<file path="src/rtl/rom_loader.sv">
// rom_loader: receives a framed byte stream (word count, payload, checksum)
// and writes the payload into a word-addressed memory, holding the core in
// reset until a complete image with a correct checksum has been loaded.
// Optional feature macro: LOADER_VERIFY_EN adds a read-back check of every
// written word; without it r_addr_o is tied to zero and r_data_i is unused.
module rom_loader #(
   parameter int unsigned ROM_DEPTH_BIT_LEN = 12,
   parameter logic [31:0] BASE_ADDR         = 32'h0000_0000
) (
   input  logic        clk,
   input  logic        rst,
   input  logic        byte_valid_i,
   input  logic [7:0]  byte_data_i,
   output logic        byte_ready_o,
   output logic        w_en_o,
   output logic [31:0] w_addr_o,
   output logic [31:0] w_data_o,
   output logic [3:0]  w_sel_o,
   output logic [31:0] r_addr_o,
   input  logic [31:0] r_data_i,
   output logic        busy_o,
   output logic        done_o,
   output logic        err_o,
   output logic        cpu_hold_o
);

   localparam int unsigned IDX_W     = ROM_DEPTH_BIT_LEN + 1;
   localparam logic [32:0] ROM_WORDS = 33'(1) << ROM_DEPTH_BIT_LEN;

   typedef enum logic [2:0] {
      S_IDLE,
      S_LEN,
      S_DATA,
      S_WRITE,
`ifdef LOADER_VERIFY_EN
      S_VERIFY,
`endif
      S_CSUM,
      S_DONE,
      S_ERR
   } state_e;

   state_e             state_q;
   logic [1:0]         cnt_q;
   logic [31:0]        len_q;
   logic [31:0]        word_q;
   logic [7:0]         sum_q;
   logic [IDX_W-1:0]   idx_q;
   logic               ready_q;
   logic               busy_q;
   logic               done_q;
   logic               err_q;
   logic               hold_q;
   logic               w_en_q;
   logic [3:0]         w_sel_q;
   logic [31:0]        w_addr_q;
   logic [31:0]        w_data_q;

   logic               byte_fire;
   logic [31:0]        len_d;
   logic [31:0]        word_d;
   logic [IDX_W-1:0]   idx_d;
   logic               idx_last_d;
   logic [31:0]        wr_addr_d;

   // Handshake and values completed by the byte currently on the bus.
   always_comb begin
      byte_fire  = byte_valid_i & ready_q;
      len_d      = {byte_data_i, len_q[23:0]};
      word_d     = {byte_data_i, word_q[23:0]};
      idx_d      = idx_q + IDX_W'(1);
      idx_last_d = (32'(idx_d) == len_q);
      wr_addr_d  = BASE_ADDR + (32'(idx_q) << 2);
   end

`ifdef LOADER_VERIFY_EN
   logic [31:0] r_addr_q;
   assign r_addr_o = r_addr_q;
`else
   logic unused_r_data;
   assign unused_r_data = ^r_data_i;
   assign r_addr_o      = 32'h0;
`endif

   // Frame-parsing FSM with all outputs registered alongside the state.
   always_ff @(posedge clk) begin
      if (rst) begin
         state_q  <= S_IDLE;
         cnt_q    <= 2'd0;
         len_q    <= 32'h0;
         word_q   <= 32'h0;
         sum_q    <= 8'h0;
         idx_q    <= '0;
         ready_q  <= 1'b1;
         busy_q   <= 1'b0;
         done_q   <= 1'b0;
         err_q    <= 1'b0;
         hold_q   <= 1'b1;
         w_en_q   <= 1'b0;
         w_sel_q  <= 4'h0;
         w_addr_q <= 32'h0;
         w_data_q <= 32'h0;
`ifdef LOADER_VERIFY_EN
         r_addr_q <= 32'h0;
`endif
      end else begin
         w_en_q  <= 1'b0;
         w_sel_q <= 4'h0;
         case (state_q)
            S_IDLE: begin
               if (byte_fire) begin
                  len_q   <= {24'h0, byte_data_i};
                  cnt_q   <= 2'd1;
                  sum_q   <= 8'h0;
                  idx_q   <= '0;
                  busy_q  <= 1'b1;
                  state_q <= S_LEN;
               end
            end
            S_LEN: begin
               if (byte_fire) begin
                  len_q[{cnt_q, 3'b000} +: 8] <= byte_data_i;
                  cnt_q <= cnt_q + 2'd1;
                  if (cnt_q == 2'd3) begin
                     if (len_d == 32'h0) begin
                        state_q <= S_CSUM;
                     end else if ({1'b0, len_d} > ROM_WORDS) begin
                        ready_q <= 1'b0;
                        busy_q  <= 1'b0;
                        err_q   <= 1'b1;
                        state_q <= S_ERR;
                     end else begin
                        state_q <= S_DATA;
                     end
                  end
               end
            end
            S_DATA: begin
               if (byte_fire) begin
                  word_q[{cnt_q, 3'b000} +: 8] <= byte_data_i;
                  sum_q <= sum_q + byte_data_i;
                  cnt_q <= cnt_q + 2'd1;
                  if (cnt_q == 2'd3) begin
                     ready_q  <= 1'b0;
                     w_en_q   <= 1'b1;
                     w_sel_q  <= 4'hF;
                     w_addr_q <= wr_addr_d;
                     w_data_q <= word_d;
                     state_q  <= S_WRITE;
                  end
               end
            end
            S_WRITE: begin
`ifdef LOADER_VERIFY_EN
               r_addr_q <= w_addr_q;
               state_q  <= S_VERIFY;
`else
               idx_q   <= idx_d;
               ready_q <= 1'b1;
               state_q <= idx_last_d ? S_CSUM : S_DATA;
`endif
            end
`ifdef LOADER_VERIFY_EN
            S_VERIFY: begin
               if (r_data_i != w_data_q) begin
                  busy_q  <= 1'b0;
                  err_q   <= 1'b1;
                  state_q <= S_ERR;
               end else begin
                  idx_q   <= idx_d;
                  ready_q <= 1'b1;
                  state_q <= idx_last_d ? S_CSUM : S_DATA;
               end
            end
`endif
            S_CSUM: begin
               if (byte_fire) begin
                  ready_q <= 1'b0;
                  busy_q  <= 1'b0;
                  if (byte_data_i == sum_q) begin
                     done_q  <= 1'b1;
                     hold_q  <= 1'b0;
                     state_q <= S_DONE;
                  end else begin
                     err_q   <= 1'b1;
                     state_q <= S_ERR;
                  end
               end
            end
            S_DONE: begin
               state_q <= S_DONE;
            end
            S_ERR: begin
               state_q <= S_ERR;
            end
            default: begin
               ready_q <= 1'b0;
               busy_q  <= 1'b0;
               err_q   <= 1'b1;
               state_q <= S_ERR;
            end
         endcase
      end
   end

   assign byte_ready_o = ready_q;
   assign busy_o       = busy_q;
   assign done_o       = done_q;
   assign err_o        = err_q;
   assign cpu_hold_o   = hold_q;
   assign w_en_o       = w_en_q;
   assign w_sel_o      = w_sel_q;
   assign w_addr_o     = w_addr_q;
   assign w_data_o     = w_data_q;

endmodule
</file>
<file path="config.mk">
export PLATFORM = asap7
export DESIGN_NAME = rom_loader
export DESIGN_NICKNAME = d
export VERILOG_FILES = /design/src/rtl/rom_loader.sv
export SDC_FILE = /design/constraint.sdc
export NUM_CORES = 1
export LEC_CHECK = 0
export BUFFER_PORTS_ARGS = -buffer_cell BUFx2_ASAP7_75t_R
export CORE_MARGIN = 2
export CORE_UTILIZATION = 51
export CORNER = TC
export CTS_CLUSTER_DIAMETER = 50
export DETAILED_ROUTE_END_ITERATION = 8
export GPL_TIMING_DRIVEN = 0
export PLACE_DENSITY = 0.78
export SETUP_SLACK_MARGIN = 2.0
export SYNTH_ARGS = -nofsm -noshare
export SYNTH_HDL_FRONTEND = slang
export SYNTH_SLANG_ARGS = --single-unit
</file>
<file path="constraint.sdc">
# times in ps, capacitances in fF
create_clock -name clk -period 380 [get_ports clk]
set_clock_uncertainty 15 [all_clocks]
set_input_delay 57 -clock clk [delete_from_list [all_inputs] [get_ports clk]]
set_output_delay 57 -clock clk [all_outputs]
set_load 5 [all_outputs]
</file>
# Word level (Yosys, flattened, before mapping)
# Cells that the tools add are included.
# Widths: inputs -> output; s select.
[totals] regBits=145 in_bits=43 elab_cells=112
[op_classes] n_addsub=4 magnitude_cmp=1 n_eq_ne=19 shift=2 n_mux=43 bitwise_logic=6 reduce_logical=22
[op_table] operator="$bwmux 32" count=2
[op_table] operator="$mux 32" count=2
[op_table] operator="$pmux 32 s2" count=1
[op_table] operator="$eq 13x32->1" count=1
[op_table] operator="$gt 32x13->1 const B" count=1
[op_table] operator="$logic_not 32->1" count=1
[op_table] operator="$shift 8x7->32 const A" count=1
[op_table] operator="$shiftx 8x7->32" count=1
[op_table] operator="$mux 3" count=9
[op_table] operator="$pmux 13 s2" count=1
[op_table] operator="$ne 2x2->1 const B" count=9
[op_table] operator="$pmux 3 s6" count=1
[op_table] operator="$mux 8" count=2
[op_table] operator="$pmux 8 s2" count=1
[op_table] operator="$mux 1" count=15
[op_table] operator="$reduce_and 3->1" count=5
[op_table] operator="$reduce_and 7->1" count=2
[op_table] operator="$add 13x1->13 const B" count=1
[op_table] operator="$mux 13" count=1
[op_table] operator="$eq 3x3->1 const B" count=3
[op_table] operator="$add 8x8->8" count=1
[op_table] operator="$eq 8x8->1" count=1
[op_table] operator="$reduce_and 8->1" count=1
[op_table] operator="$reduce_bool 2->1" count=4
[op_table] operator="21 further kinds" count=30

# Depth between registers and ports, before layout
# Gate-level depths: netlist of the first run.
[logic_depth] depth_word=6 mapped_depth=11 mapped_depth_nobuf=11

# Least setup slack after synthesis of the first run
# Ideal clock, no wire load.
[synth_timing] kind="input-to-reg" start="input byte_data_i[1]" end="register sum_q[6]" setup_ps=19.8 arrival_time_ps=359.4 required_time_ps=345.2 setup_slack_ps=-14.2 stages=11 path_buffers=1 path_cell_list="BUFx2 > INVx1 > FAx1 > INVx1 > FAx1 > FAx1 > MAJx2 > MAJx2 > XNOR2x2 > AND3x1 > OA31x2"
[synth_via] elab_chain_len=3
[synth_lines] element="start: declaration" line="13" rtl="input logic [7:0] byte_data_i,"
[synth_lines] element="$add 8x8->8" line="141" rtl="sum_q <= sum_q + byte_data_i;"
[synth_lines] element="$mux 8" line="139" rtl="if (byte_fire) begin"
[synth_lines] element="$pmux 8 s2" line="109" rtl="case (state_q)"
[synth_lines] element="end signal: assignment" line="141"
[synth_lines] element="end: declaration" line="47" rtl="logic [7:0] sum_q;"
# Every way passes these cells. The select of a mux whose other input is x is not followed.
# A chain may end at the register's enable or synchronous reset.

# Worst setup path in the final report of the first run
[layout_timing] start="register sum_q[0]" end="register sum_q[6]"
[layout_via] elab_chain_len=3
[layout_lines] element="$add 8x8->8" line="141"
[layout_lines] element="$mux 8" line="139"
[layout_lines] element="$pmux 8 s2" line="109"
# Every way passes these cells. The select of a mux whose other input is x is not followed.

==> results.sh, run 1 <==
export IMPL_status="completed"
export IMPL_antenna_left=0
export IMPL_arrival_ps=431
export IMPL_finalWorstSetupSlack_ps=5.01
export IMPL_critical_path_class="flop to flop"
export IMPL_first_pass_iters=4
export IMPL_r2r_slack_ps=5
export IMPL_clock_latency_ps=87
export IMPL_pre_cts_ws_ps=-54.1
export IMPL_grt_pass1_wl_mm=3.28
export IMPL_die_w_um=18.1
export IMPL_fin_nets=990
export IMPL_synthTopCellsByArea="DFFHQNx1, OA211x2, NAND2x1, BUFx2, OA21x2"
export IMPL_min_period_over_period_pct=98.7
export IMPL_area_delta_synth_final_pct=16.7
export IMPL_r2r_start="sum_q[0]"
export IMPL_grt_total_usage_pct=7.87
export IMPL_wirelength_mm=2.12
export IMPL_leakagePower_nw=121
export IMPL_maxCapViolCount=0
export IMPL_synth_cells=805
export IMPL_required_ps=436
export IMPL_core_area_um2=193
export IMPL_cts_root_buf="BUFx4"
export IMPL_dieArea_um2=327
export IMPL_worst_pin_slew_ps=95.6
export IMPL_syn_area_per_cell_um2=0.126
export IMPL_cts_tree="done"
export IMPL_synth_top_area_share_pct=38.3
export IMPL_numPortBuffers=65
export IMPL_ys_types=36
export IMPL_vias_per_cell=6.78
export IMPL_hold_violations=0
export IMPL_antenna_cells=0
export IMPL_layout_drive_gt1_share_pct=44.7
export IMPL_ys_ff_latch=133
export IMPL_initial_core_util_pct=52.6
export IMPL_async_flop_share_pct=0
export IMPL_drtIter0Drc=194
export IMPL_yosys_most_used_dff="DFFHQNx1"
export IMPL_synth_common_cells="DFFHQNx1, BUFx2, NAND2x1"
export IMPL_yosysTopAreaCell="DFFHQNx1"
export IMPL_ys_seq_area_share_pct=38.3
export IMPL_hold_start="rst"
export IMPL_rsz0062_at_grt="yes"
export IMPL_io_pins=149
export IMPL_cts_buffers=17
export IMPL_crit_fanout=2
export IMPL_setup_viol=0
export IMPL_hold_class="input pin to flop"
export IMPL_synth_most_common_cell="DFFHQNx1"
export IMPL_drc_errors=0
export IMPL_overflow=0
export IMPL_cp_start_kind="flop"
export IMPL_post_route_util_pct=61.3
export IMPL_design_area_um2=118
export IMPL_syn_area_um2=101
export IMPL_powerDensity_nw_per_um2=11800
export IMPL_dpl_hpwl_mm=1.56
export IMPL_maxSlewViolCount=0
export IMPL_yosys_warnings=1
export IMPL_cp_end_kind="flop"
export IMPL_fp_dieH_um=18.1
export IMPL_rows=51
export IMPL_numClockSinks=133
export IMPL_wl_per_cell_um=2.00
export IMPL_vias=7174
export IMPL_grt_max_degree=17
export IMPL_cts_htree_levels=4
export IMPL_fmax_mhz=2670
export IMPL_critPathLaunch="sum_q[0]"
export IMPL_min_period_ps=375
export IMPL_grt_pass1_vias=6317
export IMPL_place_gp_congestion=0.550
export IMPL_clk_pin_slew_ps=16
export IMPL_placed_area_um2=111
export IMPL_clockBufferDepth=2
export IMPL_ir_drop_mv=4.26
export IMPL_maxSlewHeadroom_pct=70.1
power by group:
part / switching [mW] / internal, mW / leakage, nW
registers: 0.0283 / 0.473 / 29.2
logic: 0.221 / 0.178 / 83.1
clock network: 0.187 / 0.302 / 8.98
worst max-delay path, cell delays in order, from the launching register on:
cell	delay (ps)
DFFHQNx1	59
INVx2	15
NAND2x2	10
FAx1	21
INVx1	20
FAx1	40
FAx1	33
MAJx2	35
MAJx2	26
XNOR2x2	31
AND3x1	28
OA31x2	26
cell type report:
cell class | instances | area (um2)
well taps | 102 | 2.97
tie cells | 51 | 2.23
multi-input cells | 471 | 50.0
clock buffers | 23 | 5.21
fillers | 996 | 74.4
inverters | 85 | 3.78
flip-flops and latches | 133 | 38.8
clock inverters | 8 | 1.25
plain buffers | 115 | 8.75
repair buffers | 70 | 5.16
timing repair:
action | 4_1_cts | 5_1_grt
pin swaps | 6 | 5
gates resized for setup | 1 | 1
hold buffers | 1 | 0
setup buffers | 2 | 2
setup endpoints to repair | 3 | 2
hold endpoints to repair | 1 | 0
logic make-up (layout without fill, tap and decap cells):
logic type / after synthesis / count (layout) / share of synthesized area, %
simple gates: 246 / 246 / 22.1
other cells: 1 / 51 / 0.0432
flops: 133 / 133 / 38.3
xor+xnor: 33 / 33 / 5.23
fa+ha+maj: 9 / 9 / 1.38
buf+inv: 200 / 301 / 12.3
compound gates: 183 / 183 / 20.6
final timing paths:
check          endpoint  cells past startpoint
min reg2reg      done_o                      1
max reg2reg    sum_q[6]                     11
max            sum_q[6]                     11
min          state_q[0]                      3
through the flow:
stage	instances	TNS (ps)	total power, mW	hold WS (ps)
after detailed placement	1022	-118	0.909	39.2
final	1058	0	1.39	6.83
after floorplan	855	-2.80	0.860	37.2
after global placement	1022	-100	0.906	38.7
after global routing	1058	-6.81	1.43	3.68
after CTS	1056	0	1.39	5.20
per-layer routing:
metal | global-route usage [%] | routed length (um)
M7 | 0 | 0
M6 | 0 | 0
M5 | 2.28 | 68
M4 | 2.40 | 194
M3 | 15.5 | 1020
M2 | 18.2 | 841
layout by cell type, fill, tap and decap left out, types with 2 or more instances in the layout:
| cell | n |
|---|---|
| MAJx2 | 6 |
| BUFx24 | 3 |
| OAI21x1 | 4 |
| XNOR2x2 | 20 |
| DFFHQNx1 | 133 |
| AND2x2 | 23 |
| OAI22x1 | 6 |
| INVx1 | 81 |
| OA31x2 | 3 |
| NOR3x1 | 3 |
| BUFx3 | 9 |
| BUFx10 | 18 |
| XOR2x2 | 13 |
| FAx1 | 3 |
| CKINVDCx5p33 | 2 |
| OR4x1 | 7 |
| AND5x1 | 6 |
| INVx6 | 2 |
| NOR2x1 | 37 |
| OR4x2 | 2 |
| BUFx6f | 4 |
| OA22x2 | 2 |
| AO21x1 | 24 |
| OA21x2 | 40 |
| AND3x1 | 16 |
| TIELOx1 | 51 |
| INVx2 | 4 |
| AOI21x1 | 15 |
| AO22x1 | 2 |
| INVx5 | 3 |
| BUFx2 | 172 |
| OR3x1 | 23 |
| AO221x1 | 2 |
| OA211x2 | 83 |
| NAND2x1 | 98 |
| OR2x2 | 13 |
| AND4x1 | 15 |
flip-flops by register name, summed over array words and instances, names as in the netlist:
signal / cells
state_q: 3
w_data_o: 32
w_addr_o: 13
byte_ready_o: 1
cnt_q: 2
idx_q: 13
err_o: 1
w_sel_o: 1
sum_q: 8
len_q: 32
done_o: 1
word_q: 24
busy_o: 1
cpu_hold_o: 1
Power figures use the tool's default switching activity.
==> inputs of run 2 (changes only) <==
- CORE_UTILIZATION: 51 -> 57
- PLACE_DENSITY: 0.78 -> 0.83
- clock period: 380 -> 430 ps (I/O delays scaled with it)
==> run 2 against run 1 <==
Against the previous run:
- combinational power is 13% lower
- sequential share of layout area is essentially flat
- critical endpoint unchanged
- non-clock buffer count decreased by 5
- routed wire length is 2.9% lower
- critical path type unchanged
- largest cell class unchanged
- worst setup slack improved by 27 ps
- cell count fell by 0.95%
- hold slack got worse by 2.3 ps
- design area down 0.15%
- via count is 0.74% lower
- register-to-register slack gained 27 ps
==> results.sh, run 2 (synthesized netlist as in run 1, its figures left out) <==
export IMPL_drtIter0Drc=174
export IMPL_grt_pass1_vias=6398
export IMPL_reg2reg_to="sum_q[6]"
export IMPL_r2r_slack_ps=32
export IMPL_fp_dieH_um=17.3
export IMPL_powerDensity_nw_per_um2=10100
export IMPL_maxCapViolCount=0
export IMPL_worst_pin_slew_ps=95.3
export IMPL_clockBufferDepth=2
export IMPL_drc_errors=0
export IMPL_whs_path_depth=3
export IMPL_cts_hold_repair_buffers=0
export IMPL_antenna_cells=0
export IMPL_placed_area_um2=111
export IMPL_rows=48
export IMPL_grt_pass1_wl_mm=3.25
export IMPL_fmax_mhz=2510
export IMPL_cp_start_kind="flop"
export IMPL_setup_viol=0
export IMPL_final_cell_mix="BUFx2, DFFHQNx1, NAND2x1"
export IMPL_status="completed"
export IMPL_layout_drive_gt1_share_pct=44.0
export IMPL_min_period_ps=398
export IMPL_hold_start="byte_valid_i"
export IMPL_final_setup_tns_ps=0
export IMPL_critical_path_class="flop to flop"
export IMPL_vias=7121
export IMPL_wl_per_cell_um=1.96
export IMPL_antenna_left=0
export IMPL_hold_class="input pin to flop"
export IMPL_cts_htree_levels=4
export IMPL_arrival_ps=454
export IMPL_cts_root_buf="BUFx4"
export IMPL_dieArea_um2=300
export IMPL_ctsResizeCount=0
export IMPL_overflow=0
export IMPL_min_to="done_o"
export IMPL_cp_end_kind="flop"
export IMPL_area_delta_synth_final_pct=16.5
export IMPL_ir_drop_mv=3.84
export IMPL_grt_max_degree=17
export IMPL_core_area_um2=171
export IMPL_power_mw=1.19
export IMPL_leakagePower_nw=119
export IMPL_first_pass_iters=4
export IMPL_maxSlewHeadroom_pct=70.2
export IMPL_hold_violations=0
export IMPL_dpl_hpwl_mm=1.54
export IMPL_r2r_start="sum_q[0]"
export IMPL_wirelength_mm=2.06
export IMPL_rsz0062_at_grt="no"
export IMPL_clk_pin_slew_ps=17
export IMPL_cts_setup_buffers=0
export IMPL_maxSlewViolCount=0
export IMPL_die_w_um=17.3
export IMPL_design_area_um2=118
export IMPL_rr_worst_depth=11
export IMPL_io_pins=149
export IMPL_pre_cts_ws_ps=-22.5
export IMPL_cts_tree="done"
export IMPL_finalWorstSetupSlack_ps=31.7
export IMPL_grt_total_usage_pct=8.30
export IMPL_min_period_over_period_pct=92.6
export IMPL_vias_per_cell=6.79
export IMPL_numPortBuffers=65
export IMPL_numClockSinks=133
export IMPL_clock_latency_ps=85
export IMPL_final_common_cell="BUFx2"
export IMPL_initial_core_util_pct=59.0
export IMPL_fin_nets=985
export IMPL_crit_fanout=4
export IMPL_critPathLaunch="sum_q[0]"
export IMPL_required_ps=485
export IMPL_place_gp_congestion=0.557
export IMPL_cts_buffers=17
## run 2: cell type report
type	count	area (um2)
Sequential cell	133	38.8
Inverter	85	3.75
Tap cell	96	2.80
Tie cell	51	2.23
Timing Repair Buffer	65	4.74
Clock inverter	13	3.00
Buffer	115	8.72
Multi-Input combinational cell	471	49.9
Fill cell	916	53.5
Clock buffer	19	4.01
## run 2: worst max-delay path, cell delays in order (launching register included)
cell and delay (ps):
DFFHQNx1 66, INVx1 20, NAND2x1 14, FAx1 22, INVx1 19, FAx1 36, FAx1 42, MAJx2 38
MAJx2 28, XNOR2x2 31, AND3x1 26, OA31x2 28
## run 2: stage by stage
stage | utilization [%] | std cells | hold slack [ps]
6_report | 68.8 | 1048 | 4.53
5_1_grt | 68.8 | 1048 | 1.83
4_1_cts | 68.8 | 1048 | 2.34
3_5_place_dp | 64.7 | 1016 | 39.1
3_3_place_gp | 64.7 | 1016 | 39.0
2_1_floorplan | - | 855 | 37.2
## run 2: worst max-delay path by stage
stage	end	slack, ps	cells past startpoint
global route	sum_q[6]	17	11
detailed placement	sum_q[6]	-23	12
CTS	sum_q[6]	31	11
floorplan	sum_q[6]	28	11
global placement	sum_q[6]	-20	12
finish	sum_q[6]	32	11
## run 2: power breakdown
group	switching [mW]	leakage, nW	internal [mW]
Clock	0.182	8.02	0.218
Sequential	0.0258	29.2	0.417
Combinational	0.193	81.9	0.157
Total	0.401	119	0.791
## run 2: routing by layer
metal,global-route usage [%],wire [um],up-vias
M4,2.76,195,93
M7,0,0,-
M1,-,-,2839
M2,19.2,820,3767
M6,0,0,0
M5,2.21,58,0
M3,16.2,985,422
==> inputs of run 3 (changes only) <==
- GPL_TIMING_DRIVEN: 0 -> unset
==> run 3 against run 2 <==
Against the previous run:
- global-route usage is 0.69 points lower
- worst setup slack worse by 0.34 ps
- sequential share of layout area is 2.3 points higher
- routed wire length is 7.1% lower
- hold slack better by 1.1 ps
- register-to-register slack hardly changed
- clock-buffer cell count is 5 higher
- critical path depth stayed put
- critical path type unchanged
==> results.sh, run 3 (synthesized netlist as in run 1, its figures left out) <==
export IMPL_wl_m4_um=203
export IMPL_die_w_um=17.3
export IMPL_cts_root_buf="BUFx4"
export IMPL_arrival_ps=454
export IMPL_hold_class="input pin to flop"
export IMPL_stdcell_count=951
export IMPL_wl_m2_um=752
export IMPL_place_gp_congestion=0.547
export IMPL_leakagePower_nw=109
export IMPL_clk_pin_slew_ps=15
export IMPL_final_cell_mix="DFFHQNx1, NAND2x1, OA211x2"
export IMPL_rr_worst_depth=11
export IMPL_fp_dieH_um=17.3
export IMPL_min_period_over_period_pct=92.7
export IMPL_worst_pin_slew_ps=153
export IMPL_core_area_um2=171
export IMPL_whs_path_depth=3
export IMPL_crit_path_top_delay_cell="DFFHQNx1"
export IMPL_r2r_slack_ps=31
export IMPL_area_delta_synth_final_pct=8.80
export IMPL_cts_tree="done"
export IMPL_crit_fanout=4
export IMPL_dpl_hpwl_mm=1.33
export IMPL_numClockSinks=133
export IMPL_hold_start="byte_valid_i"
export IMPL_status="completed"
export IMPL_min_period_ps=399
export IMPL_fmax_mhz=2510
export IMPL_design_area_um2=110
export IMPL_rows=48
export IMPL_antenna_left=0
export IMPL_r2r_start="sum_q[0]"
export IMPL_path_buf_inv=2
export IMPL_ctsResizeCount=0
export IMPL_cts_setup_buffers=0
export IMPL_cpMostUsedCell="FAx1"
export IMPL_placed_area_um2=104
export IMPL_worstPathCellList="INVx1 -> NAND2x1 -> FAx1 -> INVx1 -> FAx1 -> FAx1 -> MAJx2 -> MAJx2 -> XNOR2x2 -> AND3x1 -> OA31x2"
export IMPL_drc_errors=0
export IMPL_reg2reg_to="sum_q[6]"
export IMPL_antenna_cells=0
export IMPL_min_to="done_o"
export IMPL_m3WireLength_um=903
export IMPL_clkPwrFrac_pct=35.1
export IMPL_grt_max_degree=84
export IMPL_grt_pass1_vias=5919
export IMPL_final_common_cell="DFFHQNx1"
export IMPL_seqPwrFrac_pct=38.0
export IMPL_setup_viol=0
export IMPL_cp_start_kind="flop"
export IMPL_maxSlewHeadroom_pct=52.1
export IMPL_maxSlewViolCount=0
export IMPL_cts_htree_levels=4
export IMPL_cts_hold_repair_buffers=0
export IMPL_io_pins=149
export IMPL_first_pass_iters=4
export IMPL_grt_total_usage_pct=7.61
export IMPL_maxCapViolCount=0
export IMPL_clock_latency_ps=84
export IMPL_cts_buffers=17
export IMPL_cp_end_kind="flop"
export IMPL_hold_violations=0
export IMPL_overflow=0
export IMPL_final_setup_tns_ps=0
export IMPL_wirelength_mm=1.91
export IMPL_rsz0062_at_grt="no"
export IMPL_power_switching_mw=0.365
export IMPL_ir_drop_mv=3.39
export IMPL_wl_per_cell_um=2.01
export IMPL_drtIter0Drc=252
export IMPL_p_sw_share_pct=30.7
export IMPL_initial_core_util_pct=59.0
export IMPL_vias=6801
export IMPL_numPortBuffers=65
export IMPL_powerDensity_nw_per_um2=10800
export IMPL_required_ps=485
export IMPL_pwr_share_comb_pct=26.9
export IMPL_layout_drive_gt1_share_pct=37.8
export IMPL_clockBufferDepth=2
export IMPL_cpLargestDelayFamily="adder cells"
export IMPL_placedCellCount=920
export IMPL_p_int_mw=0.823
export IMPL_dieArea_um2=300
export IMPL_grt_pass1_wl_mm=3.00
export IMPL_critical_path_class="flop to flop"
export IMPL_pre_cts_ws_ps=31.5
export IMPL_fin_nets=889
export IMPL_finalWorstSetupSlack_ps=31.3
export IMPL_crit_path_max_incr_delay_ps=64
export IMPL_vias_per_cell=7.15
run 3: layout make-up:
cell class / instances / area [um2]
clock buffers: 24 / 5.23
clock inverters: 7 / 0.816
fillers: 878 / 61.3
inverters: 85 / 3.76
multi-input cells: 471 / 49.9
flip-flops and latches: 133 / 38.8
well taps: 96 / 2.80
tie cells: 51 / 2.23
repair buffers: 84 / 6.58
run 3: per-stage QoR:
stage          utilization (%)  hold slack [ps]  total power, mW
2_1_floorplan                -             37.2            0.760
3_3_place_gp              60.7             38.8            0.778
3_5_place_dp              60.7             39.3            0.779
4_1_cts                   64.2             3.68             1.19
5_1_grt                   64.2             3.13             1.22
6_report                  64.2             5.67             1.19
run 3: worst max path at each step:
stage	start	end	slack (ps)	cells past startpoint
2_1_floorplan	byte_data_i[1]	sum_q[6]	28	11
5_1_grt	sum_q[0]	sum_q[6]	18	11
4_1_cts	sum_q[0]	sum_q[6]	31	11
3_5_place_dp	byte_data_i[1]	sum_q[6]	32	11
6_report	sum_q[0]	sum_q[6]	31	11
3_3_place_gp	byte_data_i[0]	sum_q[6]	36	11
run 3: worst reg2reg max path, stage delays in order, from the launching register on:
cell      delay, ps
DFFHQNx1         64
INVx1            19
NAND2x1          14
FAx1             22
INVx1            19
FAx1             38
FAx1             41
MAJx2            38
MAJx2            28
XNOR2x2          31
AND3x1           27
OA31x2           29
run 3: power by group through the flow:
stage / clock network (mW) / registers (mW) / logic [mW]
global placement: 0 / 0.463 / 0.315
floorplan: 0 / 0.452 / 0.308
detailed placement: 0 / 0.463 / 0.316
CTS: 0.419 / 0.451 / 0.318
global route: 0.433 / 0.453 / 0.334
finish: 0.418 / 0.451 / 0.320
run 3: per-layer routing:
layer  global-route usage, %  vias up  part of all wire (%)
M7                         0        -                     0
M6                         0        0                     0
M5                      2.03        0                   2.8
M4                      2.82       86                    11
M3                      14.3      415                    47
M2                      18.0     3654                    39
M1                         -     2646                     -
